--- src/rtl/ddr_sched_pkg.sv ---
// Shared types and constants for the DDR request scheduler.
// The default widths here also seed the scheduler's parameters.
package ddr_sched_pkg;

    function automatic int cnt_width(input int turn);
        return (turn < 1) ? 1 : $clog2(turn + 1);
    endfunction

    localparam int NUM_PORTS   = 4;
    localparam int ADDR_W      = 32;
    localparam int FIFO_DEPTH  = 8;
    localparam int TURN_CYCLES = 2;
    localparam int PORT_W      = $clog2(NUM_PORTS);
    localparam int CNT_W       = cnt_width(TURN_CYCLES);

    localparam logic DIR_WRITE = 1'b1;
    localparam logic DIR_READ  = 1'b0;

    typedef struct packed {
        logic              we;
        logic [ADDR_W-1:0] addr;
        logic [PORT_W-1:0] port;
    } ddr_cmd_t;

endpackage

--- src/rtl/ddr_req_sched_if.sv ---
// Requester and controller-side signals of the DDR request scheduler.
// The scheduler uses the slave modport; the environment uses master.
interface ddr_req_sched_if #(
    parameter int NUM_PORTS  = ddr_sched_pkg::NUM_PORTS,
    parameter int ADDR_W     = ddr_sched_pkg::ADDR_W,
    parameter int FIFO_DEPTH = ddr_sched_pkg::FIFO_DEPTH
);
    localparam int PORT_W  = $clog2(NUM_PORTS);
    localparam int COUNT_W = $clog2(FIFO_DEPTH + 1);

    logic [NUM_PORTS-1:0]        req_valid;
    logic [NUM_PORTS-1:0]        req_we;
    logic [NUM_PORTS*ADDR_W-1:0] req_addr;
    logic [NUM_PORTS-1:0]        req_ready;
    logic                        cmd_valid;
    logic                        cmd_ready;
    logic                        cmd_we;
    logic [ADDR_W-1:0]           cmd_addr;
    logic [PORT_W-1:0]           cmd_port;
    logic [COUNT_W-1:0]          fifo_count;
    logic                        busy;

    modport slave (
        input  req_valid, req_we, req_addr, cmd_ready,
        output req_ready, cmd_valid, cmd_we, cmd_addr, cmd_port, fifo_count, busy
    );

    modport master (
        output req_valid, req_we, req_addr, cmd_ready,
        input  req_ready, cmd_valid, cmd_we, cmd_addr, cmd_port, fifo_count, busy
    );
endinterface

--- src/rtl/ddr_cmd_fifo.sv ---
// Synchronous command FIFO with registered storage and a combinational head.
// A pushed entry only becomes the head on the cycle after the push edge.
module ddr_cmd_fifo #(
    parameter int WIDTH = 8,
    parameter int DEPTH = 8
) (
    input  logic                       clk,
    input  logic                       rst,
    input  logic                       push_i,
    input  logic [WIDTH-1:0]           push_data_i,
    input  logic                       pop_i,
    output logic [WIDTH-1:0]           head_o,
    output logic                       full_o,
    output logic                       empty_o,
    output logic [$clog2(DEPTH+1)-1:0] count_o
);
    localparam int PTR_W = (DEPTH > 1) ? $clog2(DEPTH) : 1;
    localparam int CNT_W = $clog2(DEPTH + 1);

    logic [WIDTH-1:0] mem_q [DEPTH];
    logic [PTR_W-1:0] wr_ptr_q;
    logic [PTR_W-1:0] rd_ptr_q;
    logic [CNT_W-1:0] count_q;
    logic             do_push;
    logic             do_pop;

    assign full_o  = (count_q == CNT_W'(DEPTH));
    assign empty_o = (count_q == '0);
    assign count_o = count_q;
    assign head_o  = mem_q[rd_ptr_q];
    assign do_push = push_i && !full_o;
    assign do_pop  = pop_i && !empty_o;

    // Storage is deliberately not reset; the count alone defines what is valid.
    always_ff @(posedge clk) begin
        if (do_push) begin
            mem_q[wr_ptr_q] <= push_data_i;
        end
    end

    always_ff @(posedge clk or negedge rst) begin
        if (!rst) begin
            wr_ptr_q <= '0;
            rd_ptr_q <= '0;
            count_q  <= '0;
        end else begin
            if (do_push) begin
                wr_ptr_q <= wr_ptr_q + PTR_W'(1);
            end
            if (do_pop) begin
                rd_ptr_q <= rd_ptr_q + PTR_W'(1);
            end
            case ({do_push, do_pop})
                2'b10:   count_q <= count_q + CNT_W'(1);
                2'b01:   count_q <= count_q - CNT_W'(1);
                default: count_q <= count_q;
            endcase
        end
    end
endmodule

--- src/rtl/ddr_req_sched.sv ---
// Round-robin scheduler sharing one DDR command port among several requesters,
// with a FIFO in between and idle turnaround cycles on read/write direction changes.
module ddr_req_sched #(
    parameter int NUM_PORTS   = ddr_sched_pkg::NUM_PORTS,
    parameter int ADDR_W      = ddr_sched_pkg::ADDR_W,
    parameter int FIFO_DEPTH  = ddr_sched_pkg::FIFO_DEPTH,
    parameter int TURN_CYCLES = ddr_sched_pkg::TURN_CYCLES
) (
    input logic           clk,
    input logic           rst,
    ddr_req_sched_if.slave bus
);
    import ddr_sched_pkg::*;

    localparam int P_W = $clog2(NUM_PORTS);
    localparam int T_W = cnt_width(TURN_CYCLES);
    localparam int C_W = $clog2(FIFO_DEPTH + 1);
    localparam int D_W = 1 + ADDR_W + P_W;
    localparam logic [T_W-1:0] TURN_LOAD = T_W'(TURN_CYCLES);
    localparam logic [P_W:0]   PORTS_EXT = (P_W + 1)'(NUM_PORTS);

    typedef struct packed {
        logic              we;
        logic [ADDR_W-1:0] addr;
        logic [P_W-1:0]    port;
    } cmd_t;

    logic [ADDR_W-1:0] port_addr [NUM_PORTS];
    logic [P_W-1:0]    last_grant_q, last_grant_d;
    logic              last_we_q, last_we_d;
    logic [T_W-1:0]    turn_cnt_q, turn_cnt_d;
    logic [P_W-1:0]    grant_idx;
    logic              grant_found;
    logic [P_W:0]      cand;
    logic              accept_ok;
    logic              fifo_full, fifo_empty;
    logic [C_W-1:0]    fifo_count;
    cmd_t              push_cmd, head_cmd;
    logic              head_is_write;
    logic              cmd_valid;
    logic              handshake;

    // Grants are gated by rst so nothing is accepted while reset is held.
    assign accept_ok = rst && !fifo_full && grant_found;

    generate
        for (genvar gi = 0; gi < NUM_PORTS; gi++) begin : g_port
            assign port_addr[gi]     = bus.req_addr[gi*ADDR_W +: ADDR_W];
            assign bus.req_ready[gi] = accept_ok && (grant_idx == P_W'(gi));
        end
    endgenerate

    always_comb begin
        grant_found = 1'b0;
        grant_idx   = '0;
        cand        = '0;
        for (int k = 1; k <= NUM_PORTS; k++) begin
            cand = {1'b0, last_grant_q} + (P_W + 1)'(k);
            if (cand >= PORTS_EXT) begin
                cand = cand - PORTS_EXT;
            end
            if (!grant_found && bus.req_valid[cand[P_W-1:0]]) begin
                grant_found = 1'b1;
                grant_idx   = cand[P_W-1:0];
            end
        end
    end

    always_comb begin
        push_cmd.we   = bus.req_we[grant_idx];
        push_cmd.addr = port_addr[grant_idx];
        push_cmd.port = grant_idx;
    end

    ddr_cmd_fifo #(
        .WIDTH (D_W),
        .DEPTH (FIFO_DEPTH)
    ) u_fifo (
        .clk         (clk),
        .rst         (rst),
        .push_i      (accept_ok),
        .push_data_i (push_cmd),
        .pop_i       (handshake),
        .head_o      (head_cmd),
        .full_o      (fifo_full),
        .empty_o     (fifo_empty),
        .count_o     (fifo_count)
    );

    // Same-direction heads ignore the turnaround counter entirely.
    assign head_is_write = (head_cmd.we == DIR_WRITE);
    assign cmd_valid     = !fifo_empty && ((head_is_write == last_we_q) || (turn_cnt_q == '0));
    assign handshake     = cmd_valid && bus.cmd_ready;

    assign bus.cmd_valid  = cmd_valid;
    assign bus.cmd_we     = head_is_write;
    assign bus.cmd_addr   = head_cmd.addr;
    assign bus.cmd_port   = head_cmd.port;
    assign bus.fifo_count = fifo_count;
    assign bus.busy       = !fifo_empty || (turn_cnt_q != '0);

    always_comb begin
        last_grant_d = last_grant_q;
        last_we_d    = last_we_q;
        turn_cnt_d   = turn_cnt_q;
        if (accept_ok) begin
            last_grant_d = grant_idx;
        end
        if (handshake) begin
            last_we_d  = head_is_write;
            turn_cnt_d = TURN_LOAD;
        end else if (turn_cnt_q != '0) begin
            turn_cnt_d = turn_cnt_q - T_W'(1);
        end
    end

    always_ff @(posedge clk or negedge rst) begin
        if (!rst) begin
            last_grant_q <= P_W'(NUM_PORTS - 1);
            last_we_q    <= DIR_READ;
            turn_cnt_q   <= '0;
        end else begin
            last_grant_q <= last_grant_d;
            last_we_q    <= last_we_d;
            turn_cnt_q   <= turn_cnt_d;
        end
    end
endmodule

--- src/flat_wrapper.sv ---
// flat-port wrapper written by rule: the top's interface ports become plain ports
module ddr_req_sched_flat import ddr_sched_pkg::*;
#(
    parameter int NUM_PORTS   = ddr_sched_pkg::NUM_PORTS,
    parameter int ADDR_W      = ddr_sched_pkg::ADDR_W,
    parameter int FIFO_DEPTH  = ddr_sched_pkg::FIFO_DEPTH,
    parameter int TURN_CYCLES = ddr_sched_pkg::TURN_CYCLES
)
  (clk, rst, bus_req_valid, bus_req_we, bus_req_addr, bus_cmd_ready, bus_req_ready, bus_cmd_valid, bus_cmd_we, bus_cmd_addr, bus_cmd_port, bus_fifo_count, bus_busy);
  ddr_req_sched_if #(.NUM_PORTS(NUM_PORTS), .ADDR_W(ADDR_W), .FIFO_DEPTH(FIFO_DEPTH)) bus_i ();
  input logic clk;
  input logic rst;
  input wire logic [$bits(bus_i.req_valid)-1:0] bus_req_valid;
  input wire logic [$bits(bus_i.req_we)-1:0] bus_req_we;
  input wire logic [$bits(bus_i.req_addr)-1:0] bus_req_addr;
  input wire logic [$bits(bus_i.cmd_ready)-1:0] bus_cmd_ready;
  output wire logic [$bits(bus_i.req_ready)-1:0] bus_req_ready;
  output wire logic [$bits(bus_i.cmd_valid)-1:0] bus_cmd_valid;
  output wire logic [$bits(bus_i.cmd_we)-1:0] bus_cmd_we;
  output wire logic [$bits(bus_i.cmd_addr)-1:0] bus_cmd_addr;
  output wire logic [$bits(bus_i.cmd_port)-1:0] bus_cmd_port;
  output wire logic [$bits(bus_i.fifo_count)-1:0] bus_fifo_count;
  output wire logic [$bits(bus_i.busy)-1:0] bus_busy;
  assign bus_i.req_valid = bus_req_valid;
  assign bus_i.req_we = bus_req_we;
  assign bus_i.req_addr = bus_req_addr;
  assign bus_i.cmd_ready = bus_cmd_ready;
  assign bus_req_ready = bus_i.req_ready;
  assign bus_cmd_valid = bus_i.cmd_valid;
  assign bus_cmd_we = bus_i.cmd_we;
  assign bus_cmd_addr = bus_i.cmd_addr;
  assign bus_cmd_port = bus_i.cmd_port;
  assign bus_fifo_count = bus_i.fifo_count;
  assign bus_busy = bus_i.busy;
  ddr_req_sched #(.NUM_PORTS(NUM_PORTS), .ADDR_W(ADDR_W), .FIFO_DEPTH(FIFO_DEPTH), .TURN_CYCLES(TURN_CYCLES)) u_core (.clk(clk), .rst(rst), .bus(bus_i));
endmodule
--- config.mk ---
export PLATFORM = asap7
export DESIGN_NAME = ddr_req_sched_flat
export DESIGN_NICKNAME = d
export VERILOG_FILES = /design/src/rtl/ddr_sched_pkg.sv /design/src/rtl/ddr_req_sched_if.sv /design/src/rtl/ddr_cmd_fifo.sv /design/src/rtl/ddr_req_sched.sv /design/src/flat_wrapper.sv
export SDC_FILE = /design/constraint.sdc
export NUM_CORES = 1
export LEC_CHECK = 0
export ABC_AREA = 1
export BUFFER_PORTS_ARGS = -buffer_cell BUFx2_ASAP7_75t_R
export CAP_MARGIN = 15
export CORE_ASPECT_RATIO = 1.4
export CORE_MARGIN = 3
export CORE_UTILIZATION = 35
export CORNER = BC
export CTS_BUF_LIST = BUFx16f_ASAP7_75t_R
export CTS_CLUSTER_SIZE = 40
export DETAILED_ROUTE_END_ITERATION = 7
export PLACE_DENSITY = 0.51
export SLEW_MARGIN = 20
export SYNTH_ARGS = -nofsm -noshare
export SYNTH_HDL_FRONTEND = slang
export SYNTH_SLANG_ARGS = --single-unit
--- constraint.sdc ---
# times in ps, capacitances in fF
create_clock -name clk -period 355 [get_ports clk]
set_input_delay 0 -clock clk [delete_from_list [all_inputs] [get_ports clk]]
set_output_delay 0 -clock clk [all_outputs]
set_load 5 [all_outputs]
==> impl_metrics.py, run 1 <==
metrics = {
    "cts": {
        "cts_made_buffers": 16,
        "clk_latency_ps": 58,
        "h-tree-depth": 1,
        "clk_pin_slew_worst_paths_ps": 15,
        "root_buffer": "BUFx16f",
        "cts.path.max_buffers": 3,
        "cts_sinks": 295,
        "cts_tree": "built",
    },
    "logic_synthesis": {
        "netlist_top_cells_area": "DFFHQNx1 34%, AOI21x1 18%, NOR2x1 8.8%",
        "synth_flop_cell": "DFFHQNx1",
        "netlist_top_cells_count": "366 x AOI21x1, 280 x DFFHQNx1, 240 x NOR2x1, 227 x INVx1, 99 x BUFx2",
        "synth-seq-cells": 295,
        "synth_top_area_cell": "DFFHQNx1",
        "synth_cell_types": 34,
        "syn-cell-area_um2": 239.7,
        "synthArstFlopShare": 0.05085,
        "synth-seq-area-share": 0.3643,
        "synth.most_common_cell": "AOI21x1",
        "syn_area_per_cell_um2": 0.1309,
        "yosys_warnings": 1,
        "yosys.area.top_type_share": 0.3406,
        "synthCells": 1832,
    },
    "timing": {
        "setup_slack_ps": -16.18,
        "drv_slew": 0,
        "max_freq_mhz": 2694,
        "worst_hold_slack_ps": 5.120,
        "period_needed_ps": 371.2,
        "timing.final.crit_share": 1.046,
        "setup_viol": 39,
        "final_hold_viol_count": 0,
        "tns_ps": -163.6,
        "slew_headroom": 0.4642,
        "clock_skew_ps": 6.625,
        "tightest_slew_ps": 171.4,
    },
    "place": {
        "port_buffers": 183,
        "place_congestion": 0.5556,
        "postPlaceCellArea_um2": 256.7,
        "place_hpwl_um": 4428,
    },
    "cells_and_area": {
        "drive_above_1_share": 0.3365,
        "n_antenna_cell": 0,
        "postLayoutCellArea_um2": 279.5,
        "utilization": 0.4147,
        "areaGrowthSynthToFinish_pct": 16.57,
        "finalNetCount": 2316,
    },
    "global_route": {
        "grt-ovfl-total": 0,
        "grt_pass1_vias": 15620,
        "grt_max_degree": 70,
        "grt_pass1_wl_um": 9279,
        "track_usage": 0.07038,
    },
    "status": {
        "violations": "setup timing",
        "status": "finished with violations",
    },
    "floorplanning": {
        "start_util": 0.3558,
        "die_y_um": 36.97,
        "rows": 113,
        "dieArea_um2": 1039,
        "chipWidth_um": 28.12,
        "fp.coreArea_um2": 673.8,
        "io_pins": 184,
    },
    "route": {
        "ant_nets": 0,
        "dr_total_vias": 16860,
        "drc": 0,
        "wl_um": 6179,
        "drtPass1Iterations": 4,
        "detail_route.iter0.violations": 324,
        "avgViaCountPerCell": 6.995,
        "wire_per_inst_um": 2.564,
    },
    "worst_setup_path": {
        "path_common_cell": "BUFx2",
        "startpoint_type": "flop",
        "crit_arrival_ps": 424,
        "crit_slowest_cell": "DFFASRHQNx1",
        "endpoint_kind": "flop",
        "critPathRequiredTime_ps": 407,
        "crit_fanout": 67,
        "path_cells": "BUFx3 > NAND2x1 > OAI21x1 > INVx1 > NAND2x2 > NAND3x1 > OAI21x1 > BUFx24 > NAND3x2 > AOI21x1 > BUFx2 > NOR2x2 > BUFx2 > AOI21x1 > BUFx2",
        "cp_slowest_stage_delay_ps": 40,
        "path_class": "flop to flop",
    },
    "worst_hold_path": {
        "hold_path_class": "input port to flop",
    },
    "run": {
        "drv_cap": 0,
    },
}
## cells by family (layout without fill, tap and decap cells)
group,Yosys count,count (layout),share of synthesized area
adders and majority gates,1,1,0.0008515
AOI/OAI and AO/OA,678,678,0.3289
xor gates and xnor gates,9,9,0.006082
and+or+nand+nor,472,472,0.2057
DFF,295,295,0.3643
buffers and inverters,376,714,0.09397
other,1,15,0.0001825
## repair_timing
item / CTS / global route
pin swaps: 0 / 1
endpoints found under the setup margin: 37 / 60
setup buffers: 1 / 4
hold buffers: 200 / 0
gates resized for setup: 3 / 12
hold endpoints to repair: 291 / 0
## metrics by stage
step | instances | setup WS [ps]
after floorplan | 1846 | 56.54
after global placement | 2180 | 41.07
after detailed placement | 2180 | 34.88
after CTS | 2406 | 4.262
after global routing | 2410 | -16.43
final | 2410 | -16.18
## sequential cells by signal (all words and copies together), names as in the netlist
| register | flops |
|---|---|
| u_core.u_fifo.wr_ptr_q | 3 |
| u_core.turn_cnt_q | 2 |
| u_core.u_fifo.mem_q | 280 |
| u_core.u_fifo.count_o | 4 |
| u_core.last_we_q | 1 |
| u_core.u_fifo.rd_ptr_q | 3 |
| u_core.last_grant_q | 2 |
## cells in the final DEF, fill, tap and decap left out, types with 2 or more instances in the layout
cell type    netlist  layout
AND2x2            80      80
AND3x1             8       8
AO21x1            67      67
AO221x1           63      63
AOI21x1          366     366
BUFx12f            1       2
BUFx16f            0      19
BUFx2             99     383
BUFx24             0       2
BUFx3             22      35
BUFx4f             6       4
BUFx6f            14      27
DFFASRHQNx1       15      15
DFFHQNx1         280     280
INVx1            227     227
INVx2              5      10
INVx3              1       2
NAND2x1           24      24
NAND2x2            7       7
NAND3x1           68      64
NAND3x2            1       5
NOR2x1           240     236
NOR2x2            38      42
NOR3x1             3       2
OA211x2            4       4
OA21x2            67      67
OA22x2            30      30
OAI21x1           80      80
OR2x2              2       2
TIEHIx1            1      15
XOR2x2             8       8
## cell type report
cell class	instances	area, µm²
repair buffers	454	36.90
well taps	226	6.590
clock inverters	7	0.7582
fillers	3297	394.4
flip-flops and latches	295	87.33
multi-input cells	1160	130.7
inverters	234	10.40
tie cells	15	0.6561
clock buffers	19	6.094
## per-layer routing
| layer | global-route usage | vias up | wire length, µm |
|---|---|---|---|
| M7 | 0 | - | 0 |
| M6 | 0 | 0 | 0 |
| M5 | 0.008484 | 0 | 82 |
| M4 | 0.03431 | 64 | 721 |
| M3 | 0.1428 | 676 | 2950 |
| M2 | 0.1553 | 9409 | 2425 |
| M1 | - | 6708 | - |
## critical path: cells and delay by family, from the launching register on
kind	cells	cell delay, ps
simple gates	5	90
flops	1	40
compound gates	4	50
buf+inv	6	125
## final timing paths
path                                         from                    endpoint  slack, ps  cells past startpoint
setup / recovery           u_core.last_grant_q[0]  u_core.u_fifo.mem_q[5][21]        -16                     15
hold / removal                      bus_req_we[1]  u_core.u_fifo.mem_q[3][34]          5                      6
setup reg to reg           u_core.last_grant_q[0]  u_core.u_fifo.mem_q[5][21]        -16                     15
hold reg to reg              u_core.turn_cnt_q[1]        u_core.turn_cnt_q[1]         38                      1
max in group asynchronous                     rst      u_core.last_grant_q[0]        306                      6
min in group asynchronous                     rst    u_core.u_fifo.count_o[0]          9                      6
Power of run 1 is left out: the tool's default activity adds up to more than one toggle a clock period on the data nets, which glitch-free logic cannot reach.
==> inputs of run 2 (changes only) <==
CORE_UTILIZATION = 49   (was 35)
PLACE_DENSITY = 0.67   (was 0.51)
SETUP_SLACK_MARGIN = 40.0   (was not set)
==> run 2 against run 1 <==
Effect of this change: the run now ends clean; sequential cell count stayed put; setup slack better by 57 ps; sequential share of layout area is 0.55 points lower.
==> impl_metrics.py, run 2 (synthesized netlist as in run 1, its figures left out) <==
metrics = {
    "status": {
        "status": "finished clean",
    },
    "worst_hold_path": {
        "hold_end": "u_core.u_fifo.mem_q[5][26]",
        "hold_start": "bus_req_addr[120]",
        "whs_path_depth": 6,
        "hold_path_class": "input port to flop",
    },
    "cells_and_area": {
        "n_antenna_cell": 0,
        "drive_above_1_share": 0.3543,
        "final_common_cell": "BUFx2",
        "utilization": 0.5890,
        "largest_register": "u_core.u_fifo.mem_q",
        "mostFrequentLayoutCells": "393 x BUFx2, 366 x AOI21x1, 280 x DFFHQNx1, 232 x NOR2x1, 226 x INVx1",
        "finalNetCount": 2373,
        "fillers": 2353,
        "areaGrowthSynthToFinish_pct": 18.65,
        "largest_register_ffs": 280,
        "finalNonFillerCells": 2433,
    },
    "worst_setup_path": {
        "cp_slowest_stage_delay_ps": 50,
        "path_common_cell": "NOR2x2",
        "crit_fanout": 17,
        "path_cells": "BUFx3 > INVx4 > NAND2x1 > AND2x2 > NOR2x2 > NOR2x2 > INVx2 > OAI21x1 > INVx4 > BUFx6f > BUFx12f > OAI21x1 > AOI21x1 > NOR2x2 > AOI21x1",
        "crit_slowest_cell": "DFFASRHQNx1",
        "path_class": "flop to flop",
        "reg2reg_setup_slack_ps": 41,
        "worstReg2RegEnd": "u_core.u_fifo.mem_q[6][18]",
        "crit_arrival_ps": 355,
        "worstRegToRegCells": 15,
        "worstReg2RegStart": "u_core.last_grant_q[0]",
        "critPathRequiredTime_ps": 396,
        "endpoint_kind": "flop",
        "startpoint_type": "flop",
    },
    "cts": {
        "cts_sinks": 295,
        "clk_latency_ps": 57,
        "cts.path.max_buffers": 3,
        "cts_tree": "built",
        "root_buffer": "BUFx16f",
        "h-tree-depth": 1,
        "cts_made_buffers": 16,
        "clk_pin_slew_worst_paths_ps": 17,
    },
    "global_route": {
        "grt_pass1_vias": 16220,
        "grt-ovfl-total": 0,
        "grt_max_degree": 40,
        "grt_pass1_wl_um": 9171,
        "track_usage": 0.08998,
    },
    "timing": {
        "final_hold_viol_count": 0,
        "tightest_slew_ps": 98.44,
        "clock_skew_ps": 6.584,
        "tns_ps": 0,
        "timing.final.crit_share": 0.8844,
        "max_freq_mhz": 3185,
        "drv_slew": 0,
        "rsz0062_at_grt": "true",
        "setup_viol": 0,
        "slew_headroom": 0.6924,
        "period_needed_ps": 314.0,
    },
    "floorplanning": {
        "dieArea_um2": 794.4,
        "fp.coreArea_um2": 482.9,
        "start_util": 0.4964,
        "rows": 96,
        "chipWidth_um": 24.69,
        "die_y_um": 32.17,
        "io_pins": 184,
    },
    "route": {
        "drtPass1Iterations": 6,
        "dr_total_vias": 17790,
        "wl_um": 6190,
        "wire_per_inst_um": 2.544,
        "ant_nets": 0,
        "detail_route.iter0.violations": 300,
        "drc": 0,
        "avgViaCountPerCell": 7.312,
    },
    "place": {
        "place_hpwl_um": 3954,
        "port_buffers": 183,
        "place_congestion": 0.5606,
        "dp.cells": 2141,
    },
    "run": {
        "drv_cap": 0,
    },
}
## run 2: per-layer routing
metal,global-route usage,routed length (µm)
M7,0,3
M6,0,0
M5,0.01601,132
M4,0.04526,910
M3,0.1858,3034
M2,0.1894,2109
## run 2: how the worst max path moves through the flow
stage | start | end | depth (start not counted)
detailed placement | u_core.last_grant_q[0] | u_core.u_fifo.count_o[2] | 14
floorplan | u_core.last_grant_q[0] | u_core.u_fifo.count_o[2] | 16
global route | u_core.last_grant_q[0] | bus_req_ready[2] | 14
finish | u_core.last_grant_q[0] | u_core.u_fifo.mem_q[6][18] | 15
global placement | u_core.last_grant_q[0] | u_core.u_fifo.mem_q[4][27] | 13
CTS | u_core.last_grant_q[0] | bus_req_ready[1] | 12
## run 2: timing repair
action | CTS | global route
resized for setup | 34 | 51
pin swaps | 4 | 17
hold buffers | 215 | 0
setup buffers | 14 | 33
cloned | 2 | 2
setup endpoints to repair | 300 | 271
hold endpoints to repair | 291 | 0
## run 2: area by class of cell
class                           instances  area [µm²]  share of cell area
Multi-Input combinational cell       1160       130.6              0.4593
Clock buffer                           18       5.774             0.02030
Tap cell                              192       5.599             0.01968
Timing Repair Buffer                  511       42.91              0.1509
Sequential cell                       295       87.33              0.3071
Inverter                              234       10.47             0.03681
Clock inverter                          8       1.050            0.003691
Tie cell                               15      0.6561            0.002307
## run 2: worst max-delay path, delay by kind of cell, from the launching register on
kind / cells / cell delay [ps]
buf+inv: 6 / 93
simple gates: 5 / 73
compound gates: 4 / 54
flops: 1 / 50
## run 2: metrics by stage
stage	hold slack, ps	setup WS (ps)	instance area (µm²)
2_1_floorplan	-25.79	56.54	240.3
3_3_place_gp	9.807	28.49	253.9
3_5_place_dp	9.322	22.35	253.9
4_1_cts	0.2232	40.10	279.2
5_1_grt	3.371	31.31	284.4
6_report	4.070	41.03	284.4
Power of run 2 is left out for the same reason.
==> inputs of run 3 (changes only) <==
CELL_PAD_IN_SITES_DETAIL_PLACEMENT = 0   (was not set)
CELL_PAD_IN_SITES_GLOBAL_PLACEMENT = 1   (was not set)
CORE_UTILIZATION = 47   (was 49)
PLACE_DENSITY = 0.79   (was 0.67)
SYNTH_HIERARCHICAL = 1   (was not set)
SYNTH_MINIMUM_KEEP_SIZE = 0   (was not set)
==> run 3 against run 2 <==
Effect of this change: the flow now finishes with violations (hold timing); setup slack better by 2.5 ps; clock skew down 0.92 ps; non-clock buffer count down 46; core utilization down 3.6 points; register-to-register slack better by 4 ps; global-route usage down 0.44 points; final cell count up 9.5%; via count up 4.6%.
==> impl_metrics.py, run 3 <==
metrics = {
    "cells_and_area": {
        "areaGrowthSynthToFinish_pct": 15.66,
        "finalNetCount": 2594,
        "utilization": 0.5531,
        "largest_register_ffs": 280,
        "n_antenna_cell": 0,
        "mostFrequentLayoutCells": "332 x INVx1, 332 x BUFx2, 323 x OAI21x1, 293 x NAND2x1, 280 x DFFHQNx1",
        "drive_above_1_share": 0.2854,
        "largest_register": "u_core/u_fifo/mem_q",
        "postLayoutCellArea_um2": 291.1,
    },
    "logic_synthesis": {
        "netlist_top_cells_area": "DFFHQNx1 32%, OAI21x1 15%, NAND2x1 10%",
        "synth.most_common_cell": "INVx1",
        "synth_top_area_cell": "DFFHQNx1",
        "netlist_top_cells_count": "350 x INVx1, 323 x OAI21x1, 299 x NAND2x1, 280 x DFFHQNx1, 225 x AO21x1",
        "yosys_warnings": 34,
        "synth_cell_types": 33,
        "synthArstFlopShare": 0.05085,
        "synth_flop_cell": "DFFHQNx1",
        "yosys.area.top_type_share": 0.3244,
        "syn_area_per_cell_um2": 0.1193,
        "synth-seq-cells": 295,
        "synth-seq-area-share": 0.3470,
        "synthCells": 2109,
        "syn-cell-area_um2": 251.7,
    },
    "floorplanning": {
        "io_pins": 184,
        "die_y_um": 33.38,
        "dieArea_um2": 853.2,
        "start_util": 0.4782,
        "chipWidth_um": 25.56,
        "rows": 100,
        "fp.coreArea_um2": 526.3,
    },
    "place": {
        "postPlaceCellArea_um2": 267.8,
        "place_congestion": 0.5490,
        "place_hpwl_um": 4350,
        "port_buffers": 183,
        "pre_cts_slack_ps": 17.40,
    },
    "worst_hold_path": {
        "hold_path_class": "input port to flop",
    },
    "worst_setup_path": {
        "endpoint_kind": "primary output",
        "startpoint_type": "flop",
        "crit_slowest_cell": "DFFASRHQNx1",
        "crit_fanout": 64,
        "critPathRequiredTime_ps": 355,
        "crit_arrival_ps": 311,
        "cp_slowest_stage_delay_ps": 45,
        "path_cells": "BUFx3 > INVx4 > BUFx4f > OA21x2 > OA21x2 > OAI21x1 > NAND2x1 > BUFx2",
        "path_class": "flop to primary output",
        "path_common_cell": "OA21x2",
    },
    "route": {
        "wl_um": 6200,
        "drtPass1Iterations": 4,
        "dr_total_vias": 18610,
        "drc": 0,
        "avgViaCountPerCell": 6.989,
        "wire_per_inst_um": 2.328,
        "ant_nets": 0,
        "detail_route.iter0.violations": 245,
    },
    "cts": {
        "cts_made_buffers": 15,
        "clk_latency_ps": 57,
        "cts.path.max_buffers": 3,
        "cts_tree": "built",
        "h-tree-depth": 1,
        "clk_pin_slew_worst_paths_ps": 16,
        "cts_sinks": 295,
        "root_buffer": "BUFx16f",
    },
    "timing": {
        "tightest_slew_ps": 196.9,
        "final_hold_viol_count": 8,
        "clock_skew_ps": 5.669,
        "setup_slack_ps": 43.54,
        "max_freq_mhz": 3211,
        "drv_slew": 0,
        "slew_headroom": 0.3848,
        "rsz0062_at_grt": "true",
        "period_needed_ps": 311.5,
        "timing.final.crit_share": 0.8774,
        "worst_hold_slack_ps": -0.8482,
        "tns_ps": 0,
        "setup_viol": 0,
    },
    "run": {
        "drv_cap": 0,
    },
    "status": {
        "status": "finished with violations",
        "violations": "hold timing",
    },
    "global_route": {
        "grt_max_degree": 66,
        "grt_pass1_wl_um": 9442,
        "track_usage": 0.08560,
        "grt-ovfl-total": 0,
        "grt_pass1_vias": 17050,
    },
}
[run 3: changes by cell type in the layout (fill, tap and decap cells not counted), sizes merged, moves of 65 or more]
| cell | before | now |
|---|---|---|
| NAND2 | 31 | 324 |
| AND2 | 80 | 8 |
| NAND3 | 69 | 4 |
| NOR2 | 278 | 99 |
| INV | 240 | 365 |
| AO21 | 68 | 225 |
| AOI21 | 366 | 141 |
| OAI21 | 80 | 323 |
[run 3: through the flow]
step           hold WS [ps]  cells
6_report            -0.8482   2663
5_1_grt              0.7117   2663
4_1_cts              0.2271   2639
3_5_place_dp          8.539   2436
3_3_place_gp          8.319   2436
2_1_floorplan        -25.79   2122
[run 3: cells by family (layout without fill, tap and decap cells)]
| logic type | count (synthesis) | after routing | synth area share |
|---|---|---|---|
| buf+inv | 506 | 846 | 0.1138 |
| xor+xnor | 9 | 9 | 0.005734 |
| other cells | 2 | 15 | 0.0003475 |
| simple gates | 442 | 443 | 0.1631 |
| compound gates | 854 | 854 | 0.3692 |
| fa+ha+maj | 1 | 1 | 0.0008109 |
| flops | 295 | 295 | 0.3470 |
[run 3: layer usage]
layer | vias to the layer above | wire [µm] | track usage
M7 | - | 0 | 0
M2 | 10240 | 2322 | 0.1898
M3 | 888 | 2958 | 0.1724
M1 | 7415 | - | -
M4 | 73 | 857 | 0.04417
M6 | 0 | 0 | 0
M5 | 0 | 62 | 0.009211
[run 3: critical path, delay by kind of cell, from the launching register on]
kind                   cells  cell delay (ps)
AOI/OAI and AO/OA          3               60
and+or+nand+nor            1               15
buffers and inverters      4               85
DFF                        1               45
[run 3: final timing paths]
check,from,endpoint,slack [ps],cells after the start
worst max-delay path,u_core/u_fifo/rd_ptr_q[0],bus_cmd_addr[24],44,8
worst min-delay path,bus_req_addr[116],u_core/u_fifo/mem_q[7][22],-0.8,7
worst max register to register,u_core/last_grant_q[0],u_core/u_fifo/mem_q[5][12],45,15
worst min register to register,u_core/turn_cnt_q[1],u_core/turn_cnt_q[1],38,1
max in group asynchronous,rst,u_core/last_grant_q[1],313,6
min in group asynchronous,rst,u_core/u_fifo/rd_ptr_q[1],7,6
[run 3: area by class of cell]
type	instances	area (µm²)
inverter	355	16.13
clock inverter	11	0.9185
clock buffer	15	4.811
timing repair buffer	465	39.00
sequential	295	87.33
tap	200	5.832
multi-input combinational	1307	136.4
tie	15	0.6561
fill	2829	235.2
[run 3: timing repair]
item | in CTS | in global routing
hold buffers | 149 | 2
endpoints found under the hold margin | 177 | 5
endpoints found under the setup margin | 273 | 233
pin swaps | 10 | 12
gates resized for setup | 38 | 36
setup buffers | 27 | 22
gates cloned | 1 | 0
Power of run 3 is left out for the same reason.
